File: src/rtl/hcpu_pkg.sv
// rtl/hcpu_pkg.sv - shared opcodes and FSM state encoding for the HiddenCPU gen2 core
// Contents: OPC_W, the 4-bit opcode constants OP_NOP..OP_HALT, and the core FSM
// state type state_e (ST_RUN, ST_LDW, ST_HALT).
// Opcode 4'hD is OP_CLC in the default build and OP_MUL when HCPU_MUL_EN is defined.
package hcpu_pkg;

    localparam int OPC_W = 4;

    localparam logic [OPC_W-1:0] OP_NOP  = 4'h0;
    localparam logic [OPC_W-1:0] OP_ADD  = 4'h1;
    localparam logic [OPC_W-1:0] OP_SUB  = 4'h2;
    localparam logic [OPC_W-1:0] OP_AND  = 4'h3;
    localparam logic [OPC_W-1:0] OP_OR   = 4'h4;
    localparam logic [OPC_W-1:0] OP_XOR  = 4'h5;
    localparam logic [OPC_W-1:0] OP_MOV  = 4'h6;
    localparam logic [OPC_W-1:0] OP_INC  = 4'h7;
    localparam logic [OPC_W-1:0] OP_ST   = 4'h8;
    localparam logic [OPC_W-1:0] OP_LD   = 4'h9;
    localparam logic [OPC_W-1:0] OP_BCS  = 4'hA;
    localparam logic [OPC_W-1:0] OP_JMP  = 4'hB;
    localparam logic [OPC_W-1:0] OP_TGL  = 4'hC;
    localparam logic [OPC_W-1:0] OP_CLC  = 4'hD;
    localparam logic [OPC_W-1:0] OP_MUL  = 4'hD;
    localparam logic [OPC_W-1:0] OP_SHL  = 4'hE;
    localparam logic [OPC_W-1:0] OP_HALT = 4'hF;

    typedef enum logic [1:0] {
        ST_RUN  = 2'd0,
        ST_LDW  = 2'd1,
        ST_HALT = 2'd2
    } state_e;

endpackage

File: src/rtl/hcpu_alu.sv
// rtl/hcpu_alu.sv - combinational ALU for the HiddenCPU gen2 core
// Ports: op (opcode), a (R = r[rd]), b (S = r[rs]) in; result (new R),
// carry_out (new carry), carry_we (carry updates), rd_we (r[rd] updates) out.
// Handles ADD, SUB, AND, OR, XOR, MOV, INC, SHL and opcode D, which is CLC by
// default or MUL when HCPU_MUL_EN is defined. Other opcodes assert no write enables.
module hcpu_alu
    import hcpu_pkg::*;
#(
    parameter int DATA_W = 8
) (
    input  logic [OPC_W-1:0]  op,
    input  logic [DATA_W-1:0] a,
    input  logic [DATA_W-1:0] b,
    output logic [DATA_W-1:0] result,
    output logic              carry_out,
    output logic              carry_we,
    output logic              rd_we
);

`ifdef HCPU_MUL_EN
    logic [2*DATA_W-1:0] prod;
    assign prod = {{DATA_W{1'b0}}, a} * {{DATA_W{1'b0}}, b};
`endif

    always_comb begin
        result    = '0;
        carry_out = 1'b0;
        carry_we  = 1'b0;
        rd_we     = 1'b0;
        case (op)
            OP_ADD: begin
                {carry_out, result} = {1'b0, a} + {1'b0, b};
                carry_we = 1'b1;
                rd_we    = 1'b1;
            end
            OP_SUB: begin
                result    = a - b;
                carry_out = (a < b);
                carry_we  = 1'b1;
                rd_we     = 1'b1;
            end
            OP_AND: begin
                result = a & b;
                rd_we  = 1'b1;
            end
            OP_OR: begin
                result = a | b;
                rd_we  = 1'b1;
            end
            OP_XOR: begin
                result = a ^ b;
                rd_we  = 1'b1;
            end
            OP_MOV: begin
                result = b;
                rd_we  = 1'b1;
            end
            OP_INC: begin
                {carry_out, result} = {1'b0, a} + (DATA_W + 1)'(1);
                carry_we = 1'b1;
                rd_we    = 1'b1;
            end
`ifdef HCPU_MUL_EN
            OP_MUL: begin
                // carry flags any overflow into the upper half of the product
                result    = prod[DATA_W-1:0];
                carry_out = |prod[2*DATA_W-1:DATA_W];
                carry_we  = 1'b1;
                rd_we     = 1'b1;
            end
`else
            OP_CLC: begin
                carry_out = 1'b0;
                carry_we  = 1'b1;
            end
`endif
            OP_SHL: begin
                result    = {a[DATA_W-2:0], 1'b0};
                carry_out = a[DATA_W-1];
                carry_we  = 1'b1;
                rd_we     = 1'b1;
            end
            default: begin
            end
        endcase
    end

endmodule

File: src/rtl/hidden_cpu_gen2.sv
// rtl/hidden_cpu_gen2.sv - HiddenCPU gen2 accumulator core (register file, RAM, PC, FSM)
// Ports: clk; rst (asynchronous, active-low); instr_valid/instr/instr_ready form the
// instruction stream, one word per cycle where valid & ready; pc_out is the next
// fetch address; dout shows r[NREGS-1], or the PC while sel_q is set; carry is the
// carry flag; halted is high in the HALT state.
// Build option HCPU_MUL_EN: opcode D becomes MUL instead of CLC (inside hcpu_alu).
module hidden_cpu_gen2
    import hcpu_pkg::*;
#(
    parameter int DATA_W    = 8,
    parameter int NREGS     = 4,
    parameter int RAM_DEPTH = 16,
    parameter int PC_W      = 8
) (
    input  logic                             clk,
    input  logic                             rst,
    input  logic                             instr_valid,
    input  logic [OPC_W+2*$clog2(NREGS)-1:0] instr,
    output logic                             instr_ready,
    output logic [PC_W-1:0]                  pc_out,
    output logic [DATA_W-1:0]                dout,
    output logic                             carry,
    output logic                             halted
);

    localparam int RA_W = $clog2(NREGS);
    localparam int MA_W = $clog2(RAM_DEPTH);

    logic [OPC_W-1:0]  opcode;
    logic [RA_W-1:0]   rd_idx;
    logic [RA_W-1:0]   rs_idx;
    logic [DATA_W-1:0] r_val;
    logic [DATA_W-1:0] s_val;
    logic              accept;

    logic [DATA_W-1:0] r_q [NREGS];
    logic [DATA_W-1:0] r_d [NREGS];
    logic [DATA_W-1:0] ram_q [RAM_DEPTH];
    logic [PC_W-1:0]   pc_q, pc_d;
    logic              carry_q, carry_d;
    logic              sel_q, sel_d;
    state_e            state_q, state_d;
    logic [RA_W-1:0]   ld_rd_q, ld_rd_d;
    logic [MA_W-1:0]   ld_addr_q, ld_addr_d;
    logic              ready_q, ready_d;
    logic              halted_q, halted_d;

    logic [DATA_W-1:0] alu_result;
    logic              alu_carry;
    logic              alu_carry_we;
    logic              alu_rd_we;

    assign opcode = instr[OPC_W+2*RA_W-1 -: OPC_W];
    assign rd_idx = instr[2*RA_W-1 -: RA_W];
    assign rs_idx = instr[RA_W-1:0];
    assign r_val  = r_q[rd_idx];
    assign s_val  = r_q[rs_idx];

    // ready_q is low in LDW and HALT, so nothing is accepted there
    assign accept = instr_valid & ready_q;

    hcpu_alu #(
        .DATA_W (DATA_W)
    ) u_alu (
        .op        (opcode),
        .a         (r_val),
        .b         (s_val),
        .result    (alu_result),
        .carry_out (alu_carry),
        .carry_we  (alu_carry_we),
        .rd_we     (alu_rd_we)
    );

    always_comb begin
        r_d       = r_q;
        pc_d      = pc_q;
        carry_d   = carry_q;
        sel_d     = sel_q;
        state_d   = state_q;
        ld_rd_d   = ld_rd_q;
        ld_addr_d = ld_addr_q;

        if (state_q == ST_LDW) begin
            // second half of LD: the registered address reads RAM into rd
            r_d[ld_rd_q] = ram_q[ld_addr_q];
            state_d      = ST_RUN;
        end else if (accept) begin
            pc_d = pc_q + PC_W'(1);
            if (alu_rd_we) begin
                r_d[rd_idx] = alu_result;
            end
            if (alu_carry_we) begin
                carry_d = alu_carry;
            end
            case (opcode)
                OP_LD: begin
                    ld_rd_d   = rd_idx;
                    ld_addr_d = MA_W'(s_val);
                    state_d   = ST_LDW;
                end
                OP_BCS: begin
                    // offset is relative to the BCS itself, not to pc+1
                    if (carry_q) begin
                        pc_d = pc_q + PC_W'(s_val);
                    end
                end
                OP_JMP:  pc_d    = PC_W'(s_val);
                OP_TGL:  sel_d   = ~sel_q;
                OP_HALT: state_d = ST_HALT;
                default: begin
                end
            endcase
        end

        ready_d  = (state_d == ST_RUN);
        halted_d = (state_d == ST_HALT);
    end

    always_ff @(posedge clk or negedge rst) begin
        if (!rst) begin
            for (int i = 0; i < NREGS; i++) begin
                r_q[i] <= DATA_W'(i);
            end
            pc_q      <= '0;
            carry_q   <= 1'b0;
            sel_q     <= 1'b0;
            state_q   <= ST_RUN;
            ld_rd_q   <= '0;
            ld_addr_q <= '0;
            ready_q   <= 1'b1;
            halted_q  <= 1'b0;
        end else begin
            r_q       <= r_d;
            pc_q      <= pc_d;
            carry_q   <= carry_d;
            sel_q     <= sel_d;
            state_q   <= state_d;
            ld_rd_q   <= ld_rd_d;
            ld_addr_q <= ld_addr_d;
            ready_q   <= ready_d;
            halted_q  <= halted_d;
        end
    end

    // RAM has no reset; ST writes at its accept edge so a following LD sees it
    always_ff @(posedge clk) begin
        if (accept && opcode == OP_ST) begin
            ram_q[MA_W'(s_val)] <= r_val;
        end
    end

    assign instr_ready = ready_q;
    assign halted      = halted_q;
    assign pc_out      = pc_q;
    assign carry       = carry_q;
    assign dout        = sel_q ? DATA_W'(pc_q) : r_q[NREGS-1];

endmodule

File: config.mk
export PLATFORM = asap7
export DESIGN_NAME = hidden_cpu_gen2
export DESIGN_NICKNAME = d
export VERILOG_FILES = /design/src/rtl/hcpu_pkg.sv /design/src/rtl/hcpu_alu.sv /design/src/rtl/hidden_cpu_gen2.sv
export SDC_FILE = /design/constraint.sdc
export NUM_CORES = 1
export LEC_CHECK = 0
export ABC_AREA = 1
export BUFFER_PORTS_ARGS = -buffer_cell BUFx4_ASAP7_75t_R
export CORE_ASPECT_RATIO = 0.75
export CORE_MARGIN = 0.75
export CORE_UTILIZATION = 60
export CORNER = TC
export DETAILED_ROUTE_END_ITERATION = 8
export GPL_ROUTABILITY_DRIVEN = 0
export PLACE_DENSITY = 0.84
export SYNTH_ARGS = -nofsm -noshare
export SYNTH_HDL_FRONTEND = slang
export SYNTH_SLANG_ARGS = --single-unit
File: constraint.sdc
# times in ps, capacitances in fF
create_clock -name clk -period 730 [get_ports clk]
set_input_delay 146 -clock clk [delete_from_list [all_inputs] [get_ports clk]]
set_output_delay 146 -clock clk [all_outputs]
set_load 2 [all_outputs]
==> results of run 1 <==
cells in the mapped netlist (21+ instances only):
library cell  instances  share of area, %
BUFx2                61               2.6
AOI21x1              56               3.8
AOI22x1              21               1.8
AND2x2               72               3.7
NOR2x1              285                15
OA21x2               21               1.3
NAND2x1              74               3.8
OAI21x1              76               5.2
AO21x1              334                17
DFFASRHQNx1          52                12
AND3x1               24               1.2
DFFHQNx1            128                22
INVx1                91               2.3
worst max-delay path by stage:
| stage | depth (start not counted) | startpoint | to | slack [ps] |
|---|---|---|---|---|
| finish | 13 | instr[2] | r_q[2] | 190 |
| global route | 13 | instr[3] | r_q[18] | 181 |
| CTS | 13 | instr[3] | r_q[18] | 202 |
| detailed placement | 13 | instr[3] | r_q[18] | 119 |
| global placement | 13 | instr[3] | r_q[26] | 126 |
| floorplan | 16 | instr[2] | r_q[10] | 142 |
worst max-delay path: stages:
cell and delay, ps:
BUFx4 43, OR2x2 37, AOI21x1 18, NOR2x2 27
INVx2 53, FAx1 39, INVx1 23, FAx1 70
NOR2x1 20, AO221x1 33, OR4x1 57, OAI21x1 21
AOI21x1 12
logic make-up (layout without fill, tap and decap cells):
group | after synthesis | count (layout) | synth area share [%]
other cells | 1 | 52 | 0.0257
buf+inv | 182 | 169 | 6.89
fa+ha+maj | 7 | 7 | 0.754
compound gates | 526 | 526 | 30.8
flops | 180 | 180 | 33.5
xor+xnor | 15 | 15 | 1.41
simple gates | 502 | 502 | 26.7
cell type report:
cell class | instances | area [um2]
clock buffers | 24 | 5.28
inverters | 102 | 4.87
fillers | 1416 | 99.8
well taps | 106 | 3.09
multi-input cells | 1050 | 101
repair buffers | 36 | 3.57
tie cells | 52 | 2.27
flip-flops and latches | 180 | 57.0
clock inverters | 7 | 0.846
power groups by stage:
| stage | sequential, uW | clock [uW] | combinational (uW) |
|---|---|---|---|
| CTS | 530 | 272 | 875 |
| floorplan | 510 | 0 | 777 |
| finish | 532 | 272 | 881 |
| global route | 536 | 281 | 918 |
| global placement | 539 | 0 | 862 |
| detailed placement | 539 | 0 | 872 |
state kept, by name, indices dropped and copies added (netlist names):
name	cells
ld_addr_q	4
pc_out	8
ld_rd_q	2
ram_q	128
carry	1
sel_q	1
halted	1
state_q	2
r_q	32
instr_ready	1
routing by layer:
metal / vias up / track usage, %
M3: 1095 / 25.6
M1: 4686 / -
M5: 0 / 2.01
M4: 74 / 5.32
M2: 6854 / 34.6
M6: 0 / 0
M7: - / 0
stage by stage:
stage / power [uW] / setup slack [ps] / cell area, um2 / util, % / hold WS (ps)
after floorplan: 1290 / 142 / 172 / - / 60.7
after global placement: 1400 / 126 / 172 / 61.9 / 67.4
after detailed placement: 1410 / 119 / 172 / 61.9 / 67.1
after CTS: 1680 / 202 / 178 / 64.1 / 66.6
after global routing: 1740 / 181 / 178 / 64.1 / 61.6
final: 1690 / 190 / 178 / 64.1 / 60.5
==> flow_metrics.py, run 1 <==
metrics = {
    "cts": {
        "clkLatencyLatePin_ps": 94,
        "cts_sinks": 180,
        "cts.clk_slew.worst_paths_ps": 18,
        "cts-root-buf": "BUFx4",
        "hold_buffers": 0,
        "cts_buffer_depth": 2,
        "cts_resized": 0,
        "numCtsBuffers": 17,
        "post-cts-setup-buffers": 0,
        "htree_num_levels": 4,
        "cts_tree": "built",
    },
    "pwr": {
        "power.internal_uw": 986,
        "combPwrFrac_pct": 52.3,
        "peakVddDrop_uv": 2980,
        "powerDensity_nw_per_um2": 9450,
        "pwr-share-seq_pct": 31.6,
        "power.share.switching_pct": 41.5,
        "p_switching_uw": 699,
        "clkPwrFrac_pct": 16.1,
        "p_leak_uw": 0.139,
    },
    "grt": {
        "overflow": 0,
        "grt_pass1_vias": 11117,
        "grt.total_usage_pct": 13.7,
        "grt_pass1_wl_mm": 5.86,
        "grt_max_degree": 66,
    },
    "sta": {
        "setup_viol_count_final": 0,
        "fin_skew_ps": 12.8,
        "rsz0062_at_grt": "no",
        "hold_viol": 0,
        "finalMaxSlewViolations": 0,
        "fmax_mhz": 1850,
        "tightest_slew_ps": 267,
        "period_minus_slack_ps": 540,
        "post-route-period-util_pct": 73.9,
        "relSlewSlack_pct": 16.5,
        "setup_tns_ps": 0,
    },
    "die": {
        "fp.coreArea_um2": 278,
        "ioPinCount": 30,
        "die_y_um": 16.1,
        "placement_rows": 53,
        "floorplan.initialDensity_pct": 61.2,
        "die-area_um2": 337,
        "die_w_um": 21.0,
    },
    "synth": {
        "synth.distinct_cells": 44,
        "ys_warn_count": 1,
        "yosys_register_bits": 180,
        "ys_seq_area_share_pct": 33.5,
        "synth_top_flop_cell": "DFFHQNx1",
        "avgSynthCellArea_um2": 0.120,
        "syn_inst": 1413,
        "synth_area_um2": 170,
        "synthArstFlopShare_pct": 28.9,
    },
    "placement": {
        "dp_hpwl_mm": 2.65,
        "numPortBuffers": 29,
        "post-place-cells": 1526,
    },
    "detailed_routing": {
        "dr.pass1.iters": 4,
        "wl_m2_mm": 1.39,
        "vias": 12709,
        "wl_per_cell_um": 2.46,
        "wl_m3_mm": 1.76,
        "top_layer": "M5",
        "via_per_inst": 8.16,
        "ant_nets": 0,
        "dr_wl_m4_um": 623,
        "totalWireLength_mm": 3.84,
        "first_iter_violations": 322,
        "route.detailed.drc": 0,
    },
    "worst_setup_path": {
        "path_class": "in -> reg",
        "critPathRequiredTime_ps": 804,
        "crit_path_start_kind": "input port",
        "reg2reg_depth": 13,
        "endpoint_kind": "flop",
        "r2r-start": "r_q[1]",
        "arrival_ps": 614,
        "worst_r2r_endpoint": "r_q[2]",
        "worstPathMaxFanout": 26,
        "rrSetupSlack_ps": 229,
    },
    "outcome": {
        "status": "finished, final reports clean",
    },
    "worst_hold_path": {
        "hold_class": "in -> async",
    },
    "finish": {
        "area_growth_pct": 4.80,
        "antennaDiodeCount": 0,
        "final_common_cell": "AO21x1",
        "stdcell_count": 1557,
        "drive_gt1_share_pct": 14.9,
        "nets": 1455,
        "final_cell_mix": "AO21x1, NOR2x1, DFFHQNx1, INVx1, OAI21x1",
    },
    "run": {
        "maxCapViolCount": 0,
    },
}
No activity file was read; power rests on OpenSTA's default activity.
==> run 2: changes to the inputs <==
- CORE_UTILIZATION: 60 -> 57
- clock period: 730 -> 450 ps (I/O delays scaled with it)
==> run 2 against run 1 <==
Against the previous run: hold slack got worse by 45 ps; clock-buffer cell count did not move; clock skew fell by 2.2 ps; flip-flop and latch count did not move; sequential share of layout area fell by 1.4 points; first-iteration DRC count fell by 32%; utilization fell by 1.1 points; cell count rose by 5.7%; critical endpoint is now r_q[10].
==> flow_metrics.py, run 2 (synthesis results as in run 1) <==
metrics = {
    "die": {
        "die-area_um2": 353,
        "floorplan.initialDensity_pct": 57.5,
        "ioPinCount": 30,
        "die_w_um": 21.5,
        "placement_rows": 55,
        "fp.coreArea_um2": 296,
        "die_y_um": 16.5,
    },
    "finish": {
        "largest_reg_flops": 128,
        "nets": 1539,
        "nFillCells": 1432,
        "drive_gt1_share_pct": 19.6,
        "final_cell_mix": "AO21x1, NOR2x1, DFFHQNx1, INVx1, BUFx3",
        "final_common_cell": "AO21x1",
        "top_register": "ram_q",
        "antennaDiodeCount": 0,
        "area_growth_pct": 9.64,
        "utilization_pct": 63.1,
    },
    "detailed_routing": {
        "via_per_inst": 7.88,
        "dr_wl_m4_um": 609,
        "totalWireLength_mm": 3.84,
        "route.detailed.drc": 0,
        "ant_nets": 0,
        "first_iter_violations": 218,
        "wl_per_cell_um": 2.33,
        "wl_m3_mm": 1.76,
        "wl_m2_mm": 1.41,
        "dr.pass1.iters": 4,
        "vias": 12965,
    },
    "cts": {
        "cts.clk_slew.worst_paths_ps": 19,
        "cts_sinks": 180,
        "clkLatencyLatePin_ps": 92,
        "cts-root-buf": "BUFx4",
        "numCtsBuffers": 17,
        "cts_tree": "built",
        "hold_buffers": 0,
        "post-cts-setup-buffers": 0,
        "cts_buffer_depth": 2,
        "cts_resized": 0,
        "htree_num_levels": 4,
    },
    "worst_setup_path": {
        "crit_path_start_kind": "flop",
        "cpPeakStageDelay_ps": 69,
        "crit_slowest_cell": "DFFASRHQNx1",
        "critPathRequiredTime_ps": 531,
        "arrival_ps": 509,
        "worstPathMaxFanout": 4,
        "path_class": "reg -> reg",
        "endpoint_kind": "flop",
        "cp_cell_sequence": "INVx1, NAND2x1, AOI21x1, NOR2x2, NOR2x1, FAx1, INVx1, FAx1, NOR2x1, AO221x1, OR4x1, OAI21x1, AOI21x1",
    },
    "worst_hold_path": {
        "hold_class": "in -> async",
    },
    "pwr": {
        "finalPower_uw": 2820,
        "powerDensity_nw_per_um2": 15100,
        "p_leak_uw": 0.149,
        "peakVddDrop_uv": 4830,
    },
    "sta": {
        "tightest_slew_ps": 170,
        "hold_viol": 0,
        "post-route-period-util_pct": 95.0,
        "rsz0062_at_grt": "no",
        "period_minus_slack_ps": 428,
        "fin_skew_ps": 10.7,
        "fin_ws_ps": 22.4,
        "relSlewSlack_pct": 46.9,
        "worst_hold_slack_ps": 15.4,
        "finalMaxSlewViolations": 0,
        "fmax_mhz": 2340,
        "setup_viol_count_final": 0,
        "setup_tns_ps": 0,
    },
    "grt": {
        "overflow": 0,
        "grt_pass1_vias": 11499,
        "grt.total_usage_pct": 13.4,
        "grt_pass1_wl_mm": 5.97,
        "grt_max_degree": 66,
    },
    "run": {
        "maxCapViolCount": 0,
    },
    "placement": {
        "place_ws_ps": -12.5,
        "numPortBuffers": 29,
        "dp_hpwl_mm": 2.74,
    },
    "outcome": {
        "status": "finished, final reports clean",
    },
}
run 2: final timing paths:
kind	startpoint	endpoint	slack [ps]	cells past startpoint
min reg2reg	r_q[3]	r_q[3]	68	1
min in group clk	instr[4]	pc_out[2]	39	3
max in group asynchronous	rst	r_q[9]	346	1
max	r_q[0]	r_q[10]	22	13
max reg2reg	r_q[0]	r_q[10]	22	13
min	rst	pc_out[5]	15	1
run 2: critical path: cells and delay by family (launching register included):
kind / cells / cell delay [ps]
buffers and inverters: 2 / 50
adders and majority gates: 2 / 93
and+or+nand+nor: 5 / 117
AOI/OAI and AO/OA: 4 / 86
DFF: 1 / 69
run 2: power breakdown:
| group | switching [uW] | internal (uW) |
|---|---|---|
| combinational | 814 | 722 |
| sequential | 148 | 705 |
| clock | 196 | 239 |
| total | 1160 | 1670 |
run 2: area by class of cell:
| cell class | instances | area [um2] | share of cell area, % |
|---|---|---|---|
| multi-input combinational | 1050 | 101 | 54.3 |
| sequential | 180 | 57.0 | 30.6 |
| timing repair buffer | 120 | 11.4 | 6.10 |
| clock buffer | 24 | 4.91 | 2.63 |
| inverter | 102 | 4.87 | 2.61 |
| tap | 110 | 3.21 | 1.72 |
| tie | 52 | 2.27 | 1.22 |
| clock inverter | 8 | 1.53 | 0.820 |
run 2: routing by layer:
layer / global-route usage (%) / share of wire, % / up-vias
M7: 0 / 0.026 / -
M6: 0 / 0.026 / 2
M5: 2.24 / 1.4 / 6
M4: 4.18 / 16 / 83
M3: 25.2 / 46 / 1045
M2: 34.0 / 37 / 6975
M1: - / - / 4854
run 2: per-stage QoR:
stage | area (um2) | std cells
after global routing | 187 | 1646
final | 187 | 1646
after floorplan | 173 | 1464
after CTS | 187 | 1646
after global placement | 180 | 1614
after detailed placement | 180 | 1614
==> run 3: changes to the inputs <==
==> constraint.sdc (replaced) <==
# times in ps, capacitances in fF
create_clock -name clk -period 450 [get_ports clk]
set_input_delay 22.5 -clock clk [delete_from_list [all_inputs] [get_ports clk]]
set_output_delay 22.5 -clock clk [all_outputs]
set_load 2 [all_outputs]
==> run 3 against run 2 <==
Against the previous run: critical path depth increased by 2; clock power down 8.7%; combinational power decreased by 5%; via count fell by 1.5%; global-route usage grew 0.075 points; power shrank 3.9%; first-iteration DRC count grew 58%; worst setup slack worse by 2.8 ps; flip-flop and latch count is the same; die area unchanged; critical path type unchanged; largest cell class unchanged.
==> flow_metrics.py, run 3 (synthesis results as in run 1) <==
metrics = {
    "worst_setup_path": {
        "r2r-start": "r_q[1]",
        "worst_r2r_endpoint": "r_q[22]",
        "arrival_ps": 497,
        "endpoint_kind": "flop",
        "path_class": "reg -> reg",
        "critPathRequiredTime_ps": 517,
        "worstPathMaxFanout": 21,
        "reg2reg_depth": 15,
        "rrSetupSlack_ps": 20,
        "crit_path_start_kind": "flop",
    },
    "sta": {
        "fin_skew_ps": 7.68,
        "period_minus_slack_ps": 430,
        "rsz0062_at_grt": "no",
        "fmax_mhz": 2320,
        "setup_tns_ps": 0,
        "tightest_slew_ps": 241,
        "finalMaxSlewViolations": 0,
        "hold_viol": 0,
        "worst_hold_slack_ps": 3.80,
        "relSlewSlack_pct": 24.6,
        "post-route-period-util_pct": 95.6,
        "setup_viol_count_final": 0,
    },
    "pwr": {
        "p_leak_uw": 0.142,
        "combPwrFrac_pct": 54.0,
        "power.share.switching_pct": 42.3,
        "peakVddDrop_uv": 4380,
        "clkPwrFrac_pct": 14.6,
        "finalPower_uw": 2710,
        "pwr-share-seq_pct": 31.4,
        "power.internal_uw": 1570,
        "powerDensity_nw_per_um2": 14900,
        "p_switching_uw": 1150,
    },
    "worst_hold_path": {
        "min_to": "pc_out[2]",
        "min-delay-start": "instr[4]",
        "holdPathStages": 5,
        "hold_class": "in -> reg",
    },
    "cts": {
        "clkLatencyLatePin_ps": 90,
        "cts_sinks": 180,
        "cts_resized": 0,
        "cts_buffer_depth": 2,
        "cts.clk_slew.worst_paths_ps": 18,
        "cts_tree": "built",
        "numCtsBuffers": 17,
        "htree_num_levels": 4,
        "cts-root-buf": "BUFx4",
    },
    "grt": {
        "overflow": 0,
        "grt.total_usage_pct": 13.5,
        "grt_pass1_wl_mm": 5.95,
        "grt_max_degree": 66,
        "grt_pass1_vias": 11152,
    },
    "die": {
        "die_w_um": 21.5,
        "fp.coreArea_um2": 296,
        "die-area_um2": 353,
        "placement_rows": 55,
        "ioPinCount": 30,
        "floorplan.initialDensity_pct": 57.5,
        "die_y_um": 16.5,
    },
    "detailed_routing": {
        "wl_m3_mm": 1.75,
        "wl_per_cell_um": 2.43,
        "totalWireLength_mm": 3.88,
        "dr_wl_m4_um": 669,
        "dr.pass1.iters": 4,
        "ant_nets": 0,
        "vias": 12774,
        "first_iter_violations": 345,
        "via_per_inst": 7.99,
        "wl_m2_mm": 1.40,
        "route.detailed.drc": 0,
    },
    "finish": {
        "final_cell_mix": "AO21x1, NOR2x1, DFFHQNx1, INVx1, OAI21x1",
        "largest_reg_flops": 128,
        "drive_gt1_share_pct": 17.0,
        "nFillCells": 1449,
        "top_register": "ram_q",
        "final_common_cell": "AO21x1",
        "area_growth_pct": 6.76,
        "utilization_pct": 61.4,
        "antennaDiodeCount": 0,
        "stdcell_count": 1598,
        "nets": 1492,
    },
    "placement": {
        "post-place-cells": 1558,
        "dp_hpwl_mm": 2.74,
        "numPortBuffers": 29,
    },
    "run": {
        "maxCapViolCount": 0,
    },
    "outcome": {
        "status": "finished, final reports clean",
    },
}
run 3: what timing repair did:
| item | 4_1_cts | 5_1_grt |
|---|---|---|
| setup buffers | 0 | 1 |
| endpoints found under the setup margin | 0 | 4 |
| hold buffers | 8 | 0 |
| endpoints found under the hold margin | 55 | 0 |
run 3: worst max-delay path by stage:
stage,start,to,depth (start not counted)
floorplan,r_q[1],r_q[10],15
global placement,r_q[1],r_q[6],15
detailed placement,r_q[0],r_q[26],13
CTS,r_q[0],r_q[18],13
global route,r_q[1],r_q[14],15
finish,r_q[1],r_q[22],15
run 3: metrics by stage:
| step | setup WS (ps) | area, um2 |
|---|---|---|
| after floorplan | 3.79 | 173 |
| after global placement | 31.0 | 175 |
| after detailed placement | 26.4 | 175 |
| after CTS | 15.8 | 182 |
| after global routing | 2.27 | 182 |
| final | 19.6 | 182 |
run 3: layout make-up:
cell class	count	area, um2	area share (%)
repair buffers	73	6.93	3.81
inverters	102	4.87	2.68
clock buffers	20	4.04	2.22
clock inverters	11	1.95	1.07
multi-input cells	1050	101	55.8
well taps	110	3.21	1.76
tie cells	52	2.27	1.25
flip-flops and latches	180	57.0	31.4
run 3: power by group through the flow:
stage / Sequential [uW] / Clock (uW) / Combinational [uW]
CTS: 849 / 398 / 1450
finish: 852 / 397 / 1470
global placement: 863 / 0 / 1430
floorplan: 827 / 0 / 1260
global route: 858 / 411 / 1520
detailed placement: 865 / 0 / 1450
run 3: worst max-delay path, cell delays in order (launching register included):
cell and delay (ps):
DFFASRHQNx1 69, INVx1 28, NAND2x1 15, AOI21x1 18
NOR2x2 21, INVx2 15, BUFx3 39, FAx1 26
INVx1 23, MAJx2 31, AOI21x1 16, OAI21x1 22
OAI21x1 14, AOI21x1 31, OAI21x1 17, AOI21x1 14
run 3: metal layers:
metal	global-route usage, %	vias to the layer above	part of all wire [%]
M1	-	4759	-
M2	33.8	6854	36
M3	24.5	1087	45
M4	5.97	72	17
M5	1.97	2	1.5
M6	0	0	0
M7	0	-	0
